File: src/rtl/program_loader_if.sv
`default_nettype none
// +------------------------------------------------------------------+
// | program_loader_if : stream, memory-write and status bundle        |
// | Rev 1.0                                                           |
// +------------------------------------------------------------------+
interface program_loader_if #(
  parameter int ADDR_WIDTH = 4,
  parameter int DATA_WIDTH = 8
) ();
  logic                  start;
  logic                  in_valid;
  logic [DATA_WIDTH-1:0] in_data;
  logic                  in_ready;
  logic                  mem_we;
  logic [ADDR_WIDTH-1:0] mem_addr;
  logic [DATA_WIDTH-1:0] mem_wdata;
  logic                  cpu_reset;
  logic                  busy;
  logic                  done;
  logic                  checksum_err;
  logic [ADDR_WIDTH:0]   word_count;

  modport master (
    output start, in_valid, in_data,
    input  in_ready, mem_we, mem_addr, mem_wdata, cpu_reset, busy, done,
           checksum_err, word_count
  );

  modport slave (
    input  start, in_valid, in_data,
    output in_ready, mem_we, mem_addr, mem_wdata, cpu_reset, busy, done,
           checksum_err, word_count
  );
endinterface
`default_nettype wire

File: src/rtl/program_loader.sv
`default_nettype none
// +------------------------------------------------------------------+
// | program_loader : framed byte-stream writer for instruction memory |
// | Rev 1.0                                                           |
// +------------------------------------------------------------------+
module program_loader #(
  parameter int ADDR_WIDTH = 4,
  parameter int DATA_WIDTH = 8
) (
  input  wire logic       clk,
  input  wire logic       reset,
  program_loader_if.slave bus
);
  localparam int CW = ADDR_WIDTH + 1;
  localparam logic [CW-1:0] c_DEPTH = CW'(2 ** ADDR_WIDTH);

  typedef enum logic [2:0] {
    S_IDLE = 3'd0,
    S_HDR  = 3'd1,
    S_DATA = 3'd2,
    S_CHK  = 3'd3,
    S_DONE = 3'd4,
    S_ERR  = 3'd5
  } state_t;

  state_t                r_state, w_state_nxt;
  logic [CW-1:0]         r_count, w_count_nxt;
  logic [CW-1:0]         r_n, w_n_nxt;
  logic [DATA_WIDTH-1:0] r_sum, w_sum_nxt;
  logic                  r_we, w_we_nxt;
  logic [ADDR_WIDTH-1:0] r_addr, w_addr_nxt;
  logic [DATA_WIDTH-1:0] r_wdata, w_wdata_nxt;
  logic                  r_busy, r_done, r_err, r_cpu_reset;

  logic                  w_accept;
  logic [CW-1:0]         w_hdr_n;
  logic                  w_hdr_ok;
  logic [DATA_WIDTH-1:0] w_chk_sum;

  // r_busy doubles as in_ready: bytes are only taken in HDR, DATA and CHK
  assign w_accept  = bus.in_valid && r_busy;
  assign w_hdr_n   = bus.in_data[ADDR_WIDTH:0];
  assign w_hdr_ok  = ((bus.in_data >> CW) == '0) && (w_hdr_n != '0) && (w_hdr_n <= c_DEPTH);
  assign w_chk_sum = r_sum + bus.in_data;

  always_comb begin
    w_state_nxt = r_state;
    w_count_nxt = r_count;
    w_n_nxt     = r_n;
    w_sum_nxt   = r_sum;
    w_we_nxt    = 1'b0;
    w_addr_nxt  = r_addr;
    w_wdata_nxt = r_wdata;
    case (r_state)
      S_IDLE, S_DONE, S_ERR: begin
        if (bus.start) begin
          w_state_nxt = S_HDR;
          w_count_nxt = '0;
          w_n_nxt     = '0;
          w_sum_nxt   = '0;
        end
      end
      S_HDR: begin
        if (w_accept) begin
          w_n_nxt     = w_hdr_n;
          w_state_nxt = w_hdr_ok ? S_DATA : S_ERR;
        end
      end
      S_DATA: begin
        if (w_accept) begin
          w_we_nxt    = 1'b1;
          w_addr_nxt  = r_count[ADDR_WIDTH-1:0];
          w_wdata_nxt = bus.in_data;
          w_count_nxt = r_count + CW'(1);
          w_sum_nxt   = w_chk_sum;
          if (w_count_nxt == r_n) begin
            w_state_nxt = S_CHK;
          end
        end
      end
      S_CHK: begin
        if (w_accept) begin
          w_state_nxt = (w_chk_sum == '0) ? S_DONE : S_ERR;
        end
      end
      default: w_state_nxt = S_IDLE;
    endcase
  end

  // Status flags are registered from the next state so they move with it
  always_ff @(posedge clk or posedge reset) begin
    if (reset) begin
      r_state     <= S_IDLE;
      r_count     <= '0;
      r_n         <= '0;
      r_sum       <= '0;
      r_we        <= 1'b0;
      r_addr      <= '0;
      r_wdata     <= '0;
      r_busy      <= 1'b0;
      r_done      <= 1'b0;
      r_err       <= 1'b0;
      r_cpu_reset <= 1'b1;
    end else begin
      r_state     <= w_state_nxt;
      r_count     <= w_count_nxt;
      r_n         <= w_n_nxt;
      r_sum       <= w_sum_nxt;
      r_we        <= w_we_nxt;
      r_addr      <= w_addr_nxt;
      r_wdata     <= w_wdata_nxt;
      r_busy      <= (w_state_nxt == S_HDR) || (w_state_nxt == S_DATA) || (w_state_nxt == S_CHK);
      r_done      <= (w_state_nxt == S_DONE);
      r_err       <= (w_state_nxt == S_ERR);
      r_cpu_reset <= (w_state_nxt != S_DONE);
    end
  end

  assign bus.in_ready     = r_busy;
  assign bus.busy         = r_busy;
  assign bus.mem_we       = r_we;
  assign bus.mem_addr     = r_addr;
  assign bus.mem_wdata    = r_wdata;
  assign bus.done         = r_done;
  assign bus.checksum_err = r_err;
  assign bus.cpu_reset    = r_cpu_reset;
  assign bus.word_count   = r_count;
endmodule
`default_nettype wire

File: src/flat_wrapper.sv
// flat-port wrapper written by rule: the top's interface ports become plain ports
module program_loader_flat 
#(
  parameter int ADDR_WIDTH = 4,
  parameter int DATA_WIDTH = 8
)
  (clk, reset, bus_start, bus_in_valid, bus_in_data, bus_in_ready, bus_mem_we, bus_mem_addr, bus_mem_wdata, bus_cpu_reset, bus_busy, bus_done, bus_checksum_err, bus_word_count);
  program_loader_if #(.ADDR_WIDTH(ADDR_WIDTH), .DATA_WIDTH(DATA_WIDTH)) bus_i ();
  input  wire logic clk;
  input  wire logic reset;
  input wire logic [$bits(bus_i.start)-1:0] bus_start;
  input wire logic [$bits(bus_i.in_valid)-1:0] bus_in_valid;
  input wire logic [$bits(bus_i.in_data)-1:0] bus_in_data;
  output wire logic [$bits(bus_i.in_ready)-1:0] bus_in_ready;
  output wire logic [$bits(bus_i.mem_we)-1:0] bus_mem_we;
  output wire logic [$bits(bus_i.mem_addr)-1:0] bus_mem_addr;
  output wire logic [$bits(bus_i.mem_wdata)-1:0] bus_mem_wdata;
  output wire logic [$bits(bus_i.cpu_reset)-1:0] bus_cpu_reset;
  output wire logic [$bits(bus_i.busy)-1:0] bus_busy;
  output wire logic [$bits(bus_i.done)-1:0] bus_done;
  output wire logic [$bits(bus_i.checksum_err)-1:0] bus_checksum_err;
  output wire logic [$bits(bus_i.word_count)-1:0] bus_word_count;
  assign bus_i.start = bus_start;
  assign bus_i.in_valid = bus_in_valid;
  assign bus_i.in_data = bus_in_data;
  assign bus_in_ready = bus_i.in_ready;
  assign bus_mem_we = bus_i.mem_we;
  assign bus_mem_addr = bus_i.mem_addr;
  assign bus_mem_wdata = bus_i.mem_wdata;
  assign bus_cpu_reset = bus_i.cpu_reset;
  assign bus_busy = bus_i.busy;
  assign bus_done = bus_i.done;
  assign bus_checksum_err = bus_i.checksum_err;
  assign bus_word_count = bus_i.word_count;
  program_loader #(.ADDR_WIDTH(ADDR_WIDTH), .DATA_WIDTH(DATA_WIDTH)) u_core (.clk(clk), .reset(reset), .bus(bus_i));
endmodule
File: config.mk
export PLATFORM = ihp-sg13g2
export DESIGN_NAME = program_loader_flat
export DESIGN_NICKNAME = d
export VERILOG_FILES = /design/src/rtl/program_loader_if.sv /design/src/rtl/program_loader.sv /design/src/flat_wrapper.sv
export SDC_FILE = /design/constraint.sdc
export NUM_CORES = 1
export LEC_CHECK = 0
export ABC_AREA = 1
export BUFFER_PORTS_ARGS = -buffer_cell sg13g2_buf_2
export CAP_MARGIN = 40
export CORE_ASPECT_RATIO = 0.9
export CORE_MARGIN = 20
export CORE_UTILIZATION = 40
export CTS_CLUSTER_DIAMETER = 40
export DETAILED_ROUTE_END_ITERATION = 8
export PLACE_DENSITY_LB_ADDON = 0.3
export SETUP_SLACK_MARGIN = 0.5
export SYNTH_ARGS = -nofsm -noshare
export SYNTH_HDL_FRONTEND = slang
export SYNTH_SLANG_ARGS = --single-unit
File: constraint.sdc
create_clock -name clk -period 1.5 [get_ports clk]
set_input_delay 0.15 -clock clk [delete_from_list [all_inputs] [get_ports clk]]
set_output_delay 0.15 -clock clk [all_outputs]
set_load 0.1 [all_outputs]
File: ihp-sg13g2_excerpts/config.mk
# Excerpt of ihp-sg13g2/config.mk
# The design's config.mk overrides what is set with ?=.
export DONT_USE_CELLS += \
sg13g2_lgcp_1 \
sg13g2_sighold \
sg13g2_slgcp_1 \
sg13g2_dfrbp_2
export IO_PLACER_V ?= Metal2
export IO_PLACER_H ?= Metal3
export MIN_ROUTING_LAYER    ?= Metal2
export MAX_ROUTING_LAYER    ?= Metal5
File: ihp-sg13g2_excerpts/tech.lef
# Excerpt of ihp-sg13g2/lef/sg13g2_tech.lef
LAYER Metal2
  TYPE ROUTING ;
  DIRECTION VERTICAL ;
  PITCH 0.48 ;
  WIDTH 0.20 ;
END Metal2
LAYER Metal3
  TYPE ROUTING ;
  DIRECTION HORIZONTAL ;
  PITCH 0.42 ;
  WIDTH 0.20 ;
END Metal3
LAYER Metal4
  TYPE ROUTING ;
  DIRECTION VERTICAL ;
  PITCH 0.48 ;
  WIDTH 0.20 ;
END Metal4
LAYER Metal5
  TYPE ROUTING ;
  DIRECTION HORIZONTAL ;
  PITCH 0.42 ;
  WIDTH 0.20 ;
END Metal5
# Excerpt of ihp-sg13g2/lef/sg13g2_stdcell.lef
SITE CoreSite
  CLASS CORE ;
  SIZE 0.48 BY 3.78 ;
END CoreSite
File: ihp-sg13g2_excerpts/setRC.tcl
# Excerpt of ihp-sg13g2/setRC.tcl
# kohm/um and pF/um, for estimates until the routed wires are extracted.
set_layer_rc -layer Metal2 -resistance 2.53519E-03 -capacitance 1.69121E-04
set_layer_rc -layer Metal3 -resistance 1.54329E-03 -capacitance 1.82832E-04
set_layer_rc -layer Metal4 -resistance 6.31424E-04 -capacitance 1.66454E-04
set_layer_rc -layer Metal5 -resistance 6.84051E-04 -capacitance 8.57431E-05
set_wire_rc -signal -resistance 2.07259E-03 -capacitance 1.73072E-04
set_wire_rc -clock -resistance 2.48603E-03 -capacitance 1.44812E-04
File: ihp-sg13g2_excerpts/cells.lib
/* An excerpt, not the whole library; the values are those that the flow read. Cells: for some kinds
   of gate, the type with the most total area after synthesis. Some cells of the worst setup path
   after layout are included. Delay tables are given for some arcs of that path, cut to the rows and
   columns near its slews and loads. Of an arc's conditions, only those that set its delay on the
   path are kept. The other tables are samples, cut to their first index points. Everything else is
   left out. */
/* ihp-sg13g2/lib/sg13g2_stdcell_typ_1p20V_25C.lib */
library (sg13g2_stdcell_typ_1p20V_25C) {
  delay_model : table_lookup;
  capacitive_load_unit (1,pf);
  leakage_power_unit : "1pW";
  time_unit : "1ns";
  voltage_unit : "1V";
  input_threshold_pct_fall : 50;
  input_threshold_pct_rise : 50;
  nom_temperature : 25;
  nom_voltage : 1.2;
  output_threshold_pct_fall : 50;
  output_threshold_pct_rise : 50;
  slew_lower_threshold_pct_fall : 20;
  slew_lower_threshold_pct_rise : 20;
  slew_upper_threshold_pct_fall : 80;
  slew_upper_threshold_pct_rise : 80;
  operating_conditions (sg13g2_stdcell_typ_1p20V_25C) {
    process : 1;
    temperature : 25;
    voltage : 1.2;
  }
  lu_table_template (TIMING_DELAY_7x7ds1) {
    variable_1 : input_net_transition;
    variable_2 : total_output_net_capacitance;
  }
  power_lut_template (passive_POWER_7x1ds1) {
    variable_1 : input_transition_time;
  }
  cell (sg13g2_buf_2) {
    area : 9.072;
    pin (X) {
      direction : "output";
      function : "A";
      timing () {
        related_pin : "A";
        timing_sense : positive_unate;
        timing_type : combinational;
        cell_fall (TIMING_DELAY_7x7ds1) {
          index_1 ("0.0186, 0.0966, 0.174");
          index_2 ("0.001, 0.0468, 0.078");
          values ( \
            "0.0610477, 0.122568, 0.157706", \
            "0.0973287, 0.160149, 0.195372", \
            "0.121182, 0.185907, 0.221283" \
          );
        }
      }
    }
    pin (A) {
      direction : "input";
      capacitance : 0.00261926;
    }
  }
  cell (sg13g2_dfrbpq_1) {
    area : 48.9888;
    cell_leakage_power : 510.516;
    pin (Q) {
      direction : "output";
      function : "IQ";
    }
    pin (CLK) {
      direction : "input";
      capacitance : 0.00276968;
      internal_power () {
        rise_power (passive_POWER_7x1ds1) {
          index_1 ("0.0186, 0.0966, 0.174");
          values ( \
            "0.0110468, 0.0106605, 0.0106869" \
          );
        }
      }
    }
    pin (D) {
      direction : "input";
      capacitance : 0.00141962;
    }
    pin (RESET_B) {
      direction : "input";
      capacitance : 0.00508666;
    }
    ff (IQ,IQN) {
      clear : "RESET_B'";
      clocked_on : "CLK";
      next_state : "D";
    }
  }
  cell (sg13g2_dfrbpq_2) {
    area : 50.8032;
    pin (Q) {
      direction : "output";
      function : "IQ";
      timing () {
        related_pin : "CLK";
        timing_sense : non_unate;
        timing_type : rising_edge;
        cell_fall (TIMING_DELAY_7x7ds1) {
          index_1 ("0.0186, 0.0966");
          index_2 ("0.001, 0.0468");
          values ( \
            "0.166796, 0.229169", \
            "0.204373, 0.266674" \
          );
        }
      }
    }
    pin (CLK) {
      direction : "input";
      capacitance : 0.00277906;
    }
    pin (D) {
      direction : "input";
      capacitance : 0.00142328;
    }
    pin (RESET_B) {
      direction : "input";
      capacitance : 0.00513072;
    }
    ff (IQ,IQN) {
      clear : "RESET_B'";
      clocked_on : "CLK";
      next_state : "D";
    }
  }
  cell (sg13g2_inv_1) {
    area : 5.4432;
    cell_leakage_power : 63.0032;
    pin (Y) {
      direction : "output";
      function : "!(A)";
    }
    pin (A) {
      direction : "input";
      capacitance : 0.00286745;
    }
  }
  cell (sg13g2_nand2_1) {
    area : 7.2576;
    cell_leakage_power : 81.2456;
    pin (Y) {
      direction : "output";
      function : "!(A*B)";
      timing () {
        related_pin : "B";
        timing_sense : negative_unate;
        timing_type : combinational;
        cell_rise (TIMING_DELAY_7x7ds1) {
          index_1 ("0.0186, 0.0966");
          index_2 ("0.001, 0.0234");
          values ( \
            "0.0264791, 0.090237", \
            "0.0522366, 0.133473" \
          );
        }
      }
    }
    pin (A) {
      direction : "input";
      capacitance : 0.00288593;
    }
    pin (B) {
      direction : "input";
      capacitance : 0.00297812;
    }
  }
  cell (sg13g2_nor2_2) {
    area : 10.8864;
    pin (Y) {
      direction : "output";
      function : "!(A+B)";
      timing () {
        related_pin : "A";
        timing_sense : negative_unate;
        timing_type : combinational;
        cell_rise (TIMING_DELAY_7x7ds1) {
          index_1 ("0.0186, 0.0966, 0.174");
          index_2 ("0.001, 0.0234");
          values ( \
            "0.0393946, 0.106203", \
            "0.0627281, 0.136898", \
            "0.0745904, 0.16073" \
          );
        }
      }
    }
    pin (A) {
      direction : "input";
      capacitance : 0.00580332;
    }
    pin (B) {
      direction : "input";
      capacitance : 0.00560432;
    }
  }
  cell (sg13g2_o21ai_1) {
    area : 9.072;
    cell_leakage_power : 126.64;
    pin (Y) {
      direction : "output";
      function : "!((A1+A2)*B1)";
      timing () {
        related_pin : "A1";
        timing_sense : negative_unate;
        timing_type : combinational;
        cell_fall (TIMING_DELAY_7x7ds1) {
          index_1 ("0.0186, 0.0966, 0.174");
          index_2 ("0.001, 0.0234");
          values ( \
            "0.0463427, 0.141384", \
            "0.0732122, 0.176555", \
            "0.089886, 0.206298" \
          );
        }
      }
    }
    pin (A1) {
      direction : "input";
      capacitance : 0.00337155;
    }
    pin (A2) {
      direction : "input";
      capacitance : 0.0033406;
    }
    pin (B1) {
      direction : "input";
      capacitance : 0.00320963;
    }
  }
  cell (sg13g2_xnor2_1) {
    area : 14.5152;
    pin (Y) {
      direction : "output";
      function : "!(A^B)";
      timing () {
        related_pin : "B";
        timing_sense : positive_unate;
        timing_type : combinational;
        when : "A";
        cell_fall (TIMING_DELAY_7x7ds1) {
          index_1 ("0.0186, 0.0966");
          index_2 ("0.001, 0.0234");
          values ( \
            "0.0719399, 0.16319", \
            "0.103958, 0.197621" \
          );
        }
      }
    }
    pin (A) {
      direction : "input";
      capacitance : 0.00562179;
    }
    pin (B) {
      direction : "input";
      capacitance : 0.00508831;
    }
  }
  cell (sg13g2_xor2_1) {
    area : 14.5152;
    cell_leakage_power : 184.817;
    pin (X) {
      direction : "output";
      function : "(A^B)";
    }
    pin (A) {
      direction : "input";
      capacitance : 0.00574527;
    }
    pin (B) {
      direction : "input";
      capacitance : 0.00513561;
    }
  }
}
Use of the excerpt's cells after synthesis
{ "synth_cells_by_type": {"columns": ["cell", "n", "area_um2"], "rows": [
  ["dfrbpq_1", 38, 1861.6],
  ["nand2_1", 41, 297.6],
  ["o21ai_1", 24, 217.7],
  ["xor2_1", 11, 159.7],
  ["inv_1", 28, 152.4],
  ["xnor2_1", 10, 145.2],
  ["nor2_2", 1, 10.9],
  ["types not in the excerpt (16)", 56, 596.9],
  ["all cells", 209, 3441.9]
]} }

Cell delays on the worst setup path of the routed design
With extracted wires. A load is pins plus wire; the timer also models wire resistance, so a delay can differ from the table's value at that load.
{ "layout_path_start": {"kind": "reg2reg", "launch_clock_arrival_ns": 0.2260} }
{ "layout_path_arcs": {"columns": ["cell", "pins", "edges", "wire_delay_in_ns", "in_slew_ns", "load_pF", "cell_delay_ns", "out_arrival_ns"], "rows": [
  ["dfrbpq_2", "CLK->Q", "rise->fall", 0.0000, 0.0412, 0.0184, 0.2013, 0.4273],
  ["nor2_2", "A->Y", "fall->rise", 0.0001, 0.0409, 0.0075, 0.0660, 0.4934],
  ["o21ai_1", "A1->Y", "rise->fall", 0.0000, 0.0536, 0.0090, 0.0936, 0.5870],
  ["nand2_1", "B->Y", "fall->rise", 0.0001, 0.0717, 0.0068, 0.0637, 0.6508],
  ["nand2_2", "A->Y", "rise->fall", 0.0001, 0.0491, 0.0097, 0.0565, 0.7074],
  ["nand2_2", "A->Y", "fall->rise", 0.0000, 0.0444, 0.0064, 0.0353, 0.7427],
  ["nand2_2", "A->Y", "rise->fall", 0.0001, 0.0409, 0.0119, 0.0590, 0.8018],
  ["xnor2_1", "B->Y", "fall->fall", 0.0001, 0.0491, 0.0085, 0.1152, 0.9171],
  ["buf_1", "A->X", "fall->fall", 0.0000, 0.0760, 0.0033, 0.0825, 0.9996],
  ["buf_1", "A->X", "fall->fall", 0.0000, 0.0223, 0.0054, 0.0651, 1.0648],
  ["buf_2", "A->X", "fall->fall", 0.0001, 0.0263, 0.0059, 0.0712, 1.1360],
  ["buf_2", "A->X", "fall->fall", 0.0001, 0.0226, 0.0053, 0.0687, 1.2048],
  ["buf_2", "A->X", "fall->fall", 0.0001, 0.0217, 0.0050, 0.0679, 1.2728],
  ["buf_1", "A->X", "fall->fall", 0.0001, 0.0214, 0.0050, 0.0636, 1.3365],
  ["buf_1", "A->X", "fall->fall", 0.0000, 0.0250, 0.0061, 0.0680, 1.4045],
  ["buf_1", "A->X", "fall->fall", 0.0001, 0.0284, 0.0052, 0.0672, 1.4718],
  ["o21ai_1", "A2->Y", "fall->rise", 0.0001, 0.0260, 0.0024, 0.0714, 1.5433]
]} }
{ "layout_capture": {"arrival_time_ns": 1.5433, "t_required_ns": 1.6052, "path_slack_ns": 0.0618} }

==> flow_summary.json <==
{
  "ys_types": 23,
  "drt-pass1-iter-count": 4,
  "totalWireLength_microns": 6456,
  "syn_inst": 209,
  "grtUsageTotal": 0.05281,
  "cp_data_arrival_time_ns": 1.54,
  "gp_congestion": 0.5206,
  "power_switching_mw": 1.013,
  "nets": 309,
  "switching_share": 0.3121,
  "core_area_sq_um": 8103,
  "cts_tree": "built",
  "yosysWarningCount": 1,
  "dr_total_vias": 1597,
  "r2r_end": "u_core.r_sum[4]",
  "drc_errors": 0,
  "leakagePower_nw": 245.5,
  "drive_gt1_frac": 0.3675,
  "drv_fanout": 0,
  "pre_cts_ws_ns": 0.05072,
  "hold_end": "u_core.bus.mem_wdata[6]",
  "grt_pass1_wl_microns": 10120,
  "initial_utilization": 0.4248,
  "dp_cells": 253,
  "clkSinkCount": 38,
  "slew_violations": 0,
  "max-cap-violations": 0,
  "highest_layer": "Metal4",
  "reg2regPathDepth": 16,
  "syn2layout_area_growth_pct": 34.16,
  "syn-cell-area_sq_um": 3442,
  "antenna_cells": 0,
  "rsz0062_at_grt": "true",
  "ir_drop_v": 0.007371,
  "slew_headroom": 0.9065,
  "fin_skew_ns": 0.006153,
  "max_freq_mhz": 695.3,
  "seqPwrFrac": 0.520,
  "reg2reg_setup_slack_ns": 0.06,
  "detail_route.iter0.violations": 61,
  "cp-start-kind": "flop",
  "clk_pin_slew_ns": 0.04,
  "h-tree-depth": 3,
  "taps": 0,
  "ant_nets": 0,
  "fp.dieH_microns": 128,
  "crit_start": "u_core.r_sum[1]",
  "dieArea_sq_um": 17640,
  "hold_path.startpoint": "bus_in_data[6]",
  "routed-wl-metal4_microns": 116,
  "p_clk_frac": 0.151,
  "io_buffers": 34,
  "synth-seq-area-share": 0.5409,
  "fin_crit_sh": 0.9588,
  "critPathKind": "reg -> reg",
  "worstHoldPathType": "in -> reg",
  "hold_viol": 0,
  "crit_required_ns": 1.61,
  "clock_latency_ns": 0.23,
  "comb_power_share": 0.328,
  "fin_cells": 302,
  "hold_depth": 2,
  "worstMarginPinSlew_ns": 0.2344,
  "end_kind": "flop",
  "ios": 35,
  "p_per_area_nw_per_um2": 703.0,
  "p_int_mw": 2.233,
  "avgViaCountPerCell": 5.288,
  "final.setup.tns_ns": 0,
  "finalPower_mw": 3.246,
  "dp_hpwl_microns": 4615,
  "setup_ws_ns": 0.06183,
  "clockRootBuffer": "buf_4",
  "grt_pass1_vias": 1669,
  "timing.hold.ws_ns": 0.1366,
  "drt-metal2-wl_microns": 3379,
  "avgSynthCellArea_sq_um": 16.47,
  "finalCriticalPeriod_ns": 1.438,
  "grt_overflow": 0,
  "clockBufferDepth": 2,
  "antenna_found_initial": 0,
  "die_w_microns": 137.8,
  "numCtsBuffers": 9,
  "crit_path_max_fanout": 3,
  "grt_max_degree": 9,
  "reg2reg_from": "u_core.r_sum[1]",
  "setup_viol_count_final": 0,
  "post_drt_wl_per_cell_microns": 21.38,
  "ys_ff_latch": 38,
  "rows": 22,
  "wl_metal3_microns": 2961,
  "synth_nets": 221,
  "status": "completed"
}
synthesized netlist by cell type:
cell / n / area share
inv_1: 28 / 0.044
a21oi_1: 2 / 0.0053
a21o_1: 1 / 0.0037
o21ai_1: 24 / 0.063
nor2_1: 10 / 0.021
mux2_2: 1 / 0.0058
a221oi_1: 1 / 0.0042
xnor2_1: 10 / 0.042
nand2_2: 6 / 0.019
xor2_1: 11 / 0.046
nand2_1: 41 / 0.086
nand2b_1: 1 / 0.0026
dfrbpq_1: 38 / 0.54
inv_2: 1 / 0.0021
nor3_1: 2 / 0.0053
nor4_1: 2 / 0.0063
buf_1: 4 / 0.0084
nand3b_1: 4 / 0.015
mux2_1: 7 / 0.037
nor2b_1: 3 / 0.0079
nor2_2: 1 / 0.0032
nand3_1: 10 / 0.026
nor2b_2: 1 / 0.0037
cell families (layout without fill, tap and decap cells):
group / count (synthesis) / after routing / share of synthesized area
DFF: 38 / 38 / 0.5409
and+or+nand+nor: 81 / 81 / 0.1966
muxes: 8 / 8 / 0.04270
xor gates and xnor gates: 21 / 21 / 0.08856
buffers and inverters: 33 / 126 / 0.05482
AOI/OAI and AO/OA: 28 / 28 / 0.07644
metal layers:
metal   vias to the layer above  track usage
Metal1                      879            -
Metal2                      701       0.1258
Metal3                       17      0.08940
Metal4                        0     0.001103
Metal5                        -            0
per-stage QoR:
| step | util | area [sq um] |
|---|---|---|
| floorplan | - | 3507 |
| global placement | 0.4776 | 3870 |
| detailed placement | 0.4776 | 3870 |
| CTS | 0.5464 | 4427 |
| global route | 0.5699 | 4618 |
| finish | 0.5699 | 4618 |
power groups by stage:
stage	Combinational, mW	Sequential [mW]	Clock (mW)
3_3_place_gp	0.881	1.70	0
4_1_cts	1.00	1.68	0.505
6_report	1.07	1.69	0.490
2_1_floorplan	0.379	2.01	0
3_5_place_dp	0.879	1.70	0
5_1_grt	1.13	1.70	0.541
cell usage in the layout, fill, tap and decap left out, types with 2 or more instances in the layout:
| cell | synthesis | routed |
|---|---|---|
| nor2b_2 | 1 | 2 |
| buf_4 | 0 | 9 |
| nor2_2 | 1 | 7 |
| o21ai_1 | 24 | 24 |
| dfrbpq_1 | 38 | 29 |
| buf_2 | 0 | 42 |
| nand2_2 | 6 | 20 |
| nor3_1 | 2 | 2 |
| xor2_1 | 11 | 11 |
| inv_2 | 1 | 6 |
| nor2b_1 | 3 | 2 |
| nor2_1 | 10 | 4 |
| dfrbpq_2 | 0 | 9 |
| buf_16 | 0 | 3 |
| nand3b_1 | 4 | 4 |
| buf_1 | 4 | 34 |
| a21oi_2 | 0 | 2 |
| nand3_1 | 10 | 10 |
| buf_8 | 0 | 7 |
| inv_1 | 28 | 23 |
| nand2_1 | 41 | 27 |
| xnor2_1 | 10 | 10 |
| inv_4 | 0 | 2 |
| mux2_1 | 7 | 7 |
flip-flops by register name (all words and copies together) (netlist names):
name / cells
u_core.bus.busy: 1
u_core.bus.done: 1
u_core.bus.mem_addr: 4
u_core.r_sum: 8
u_core.r_n: 5
u_core.bus.mem_wdata: 8
u_core.bus.word_count: 5
u_core.r_state: 3
u_core.bus.cpu_reset: 1
u_core.bus.mem_we: 1
u_core.bus.checksum_err: 1
worst max-delay path by stage:
| stage | to | slack [ns] |
|---|---|---|
| after floorplan | u_core.bus.busy | 0.23 |
| after global placement | u_core.bus.busy | 0.09 |
| after detailed placement | u_core.bus.done | 0.05 |
| after CTS | u_core.bus.busy | 0.15 |
| after global routing | u_core.r_sum[4] | -0.04 |
| final | u_core.r_sum[4] | 0.06 |
critical path: stages (launching register included):
cell      delay (ns)
dfrbpq_2        0.20
nor2_2          0.07
o21ai_1         0.09
nand2_1         0.06
nand2_2         0.06
nand2_2         0.04
nand2_2         0.06
xnor2_1         0.12
buf_1           0.08
buf_1           0.07
buf_2           0.07
buf_2           0.07
buf_2           0.07
buf_1           0.06
buf_1           0.07
buf_1           0.07
o21ai_1         0.07
area by class of cell:
type | instances | area, sq um
multi-input cells | 138 | 1490
inverters | 29 | 179.6
fillers | 457 | 3485
clock inverters | 2 | 10.89
repair buffers | 81 | 892.7
clock buffers | 14 | 166.9
flip-flops and latches | 38 | 1878
repair_timing:
action                                  CTS  global route
gates resized for setup                  33            24
pin swaps                                10            10
hold buffers                              0             0
gates cloned                              0             0
endpoints found under the setup margin   32            35
setup buffers                            27             6
No activity file was read; power rests on OpenSTA's default activity.
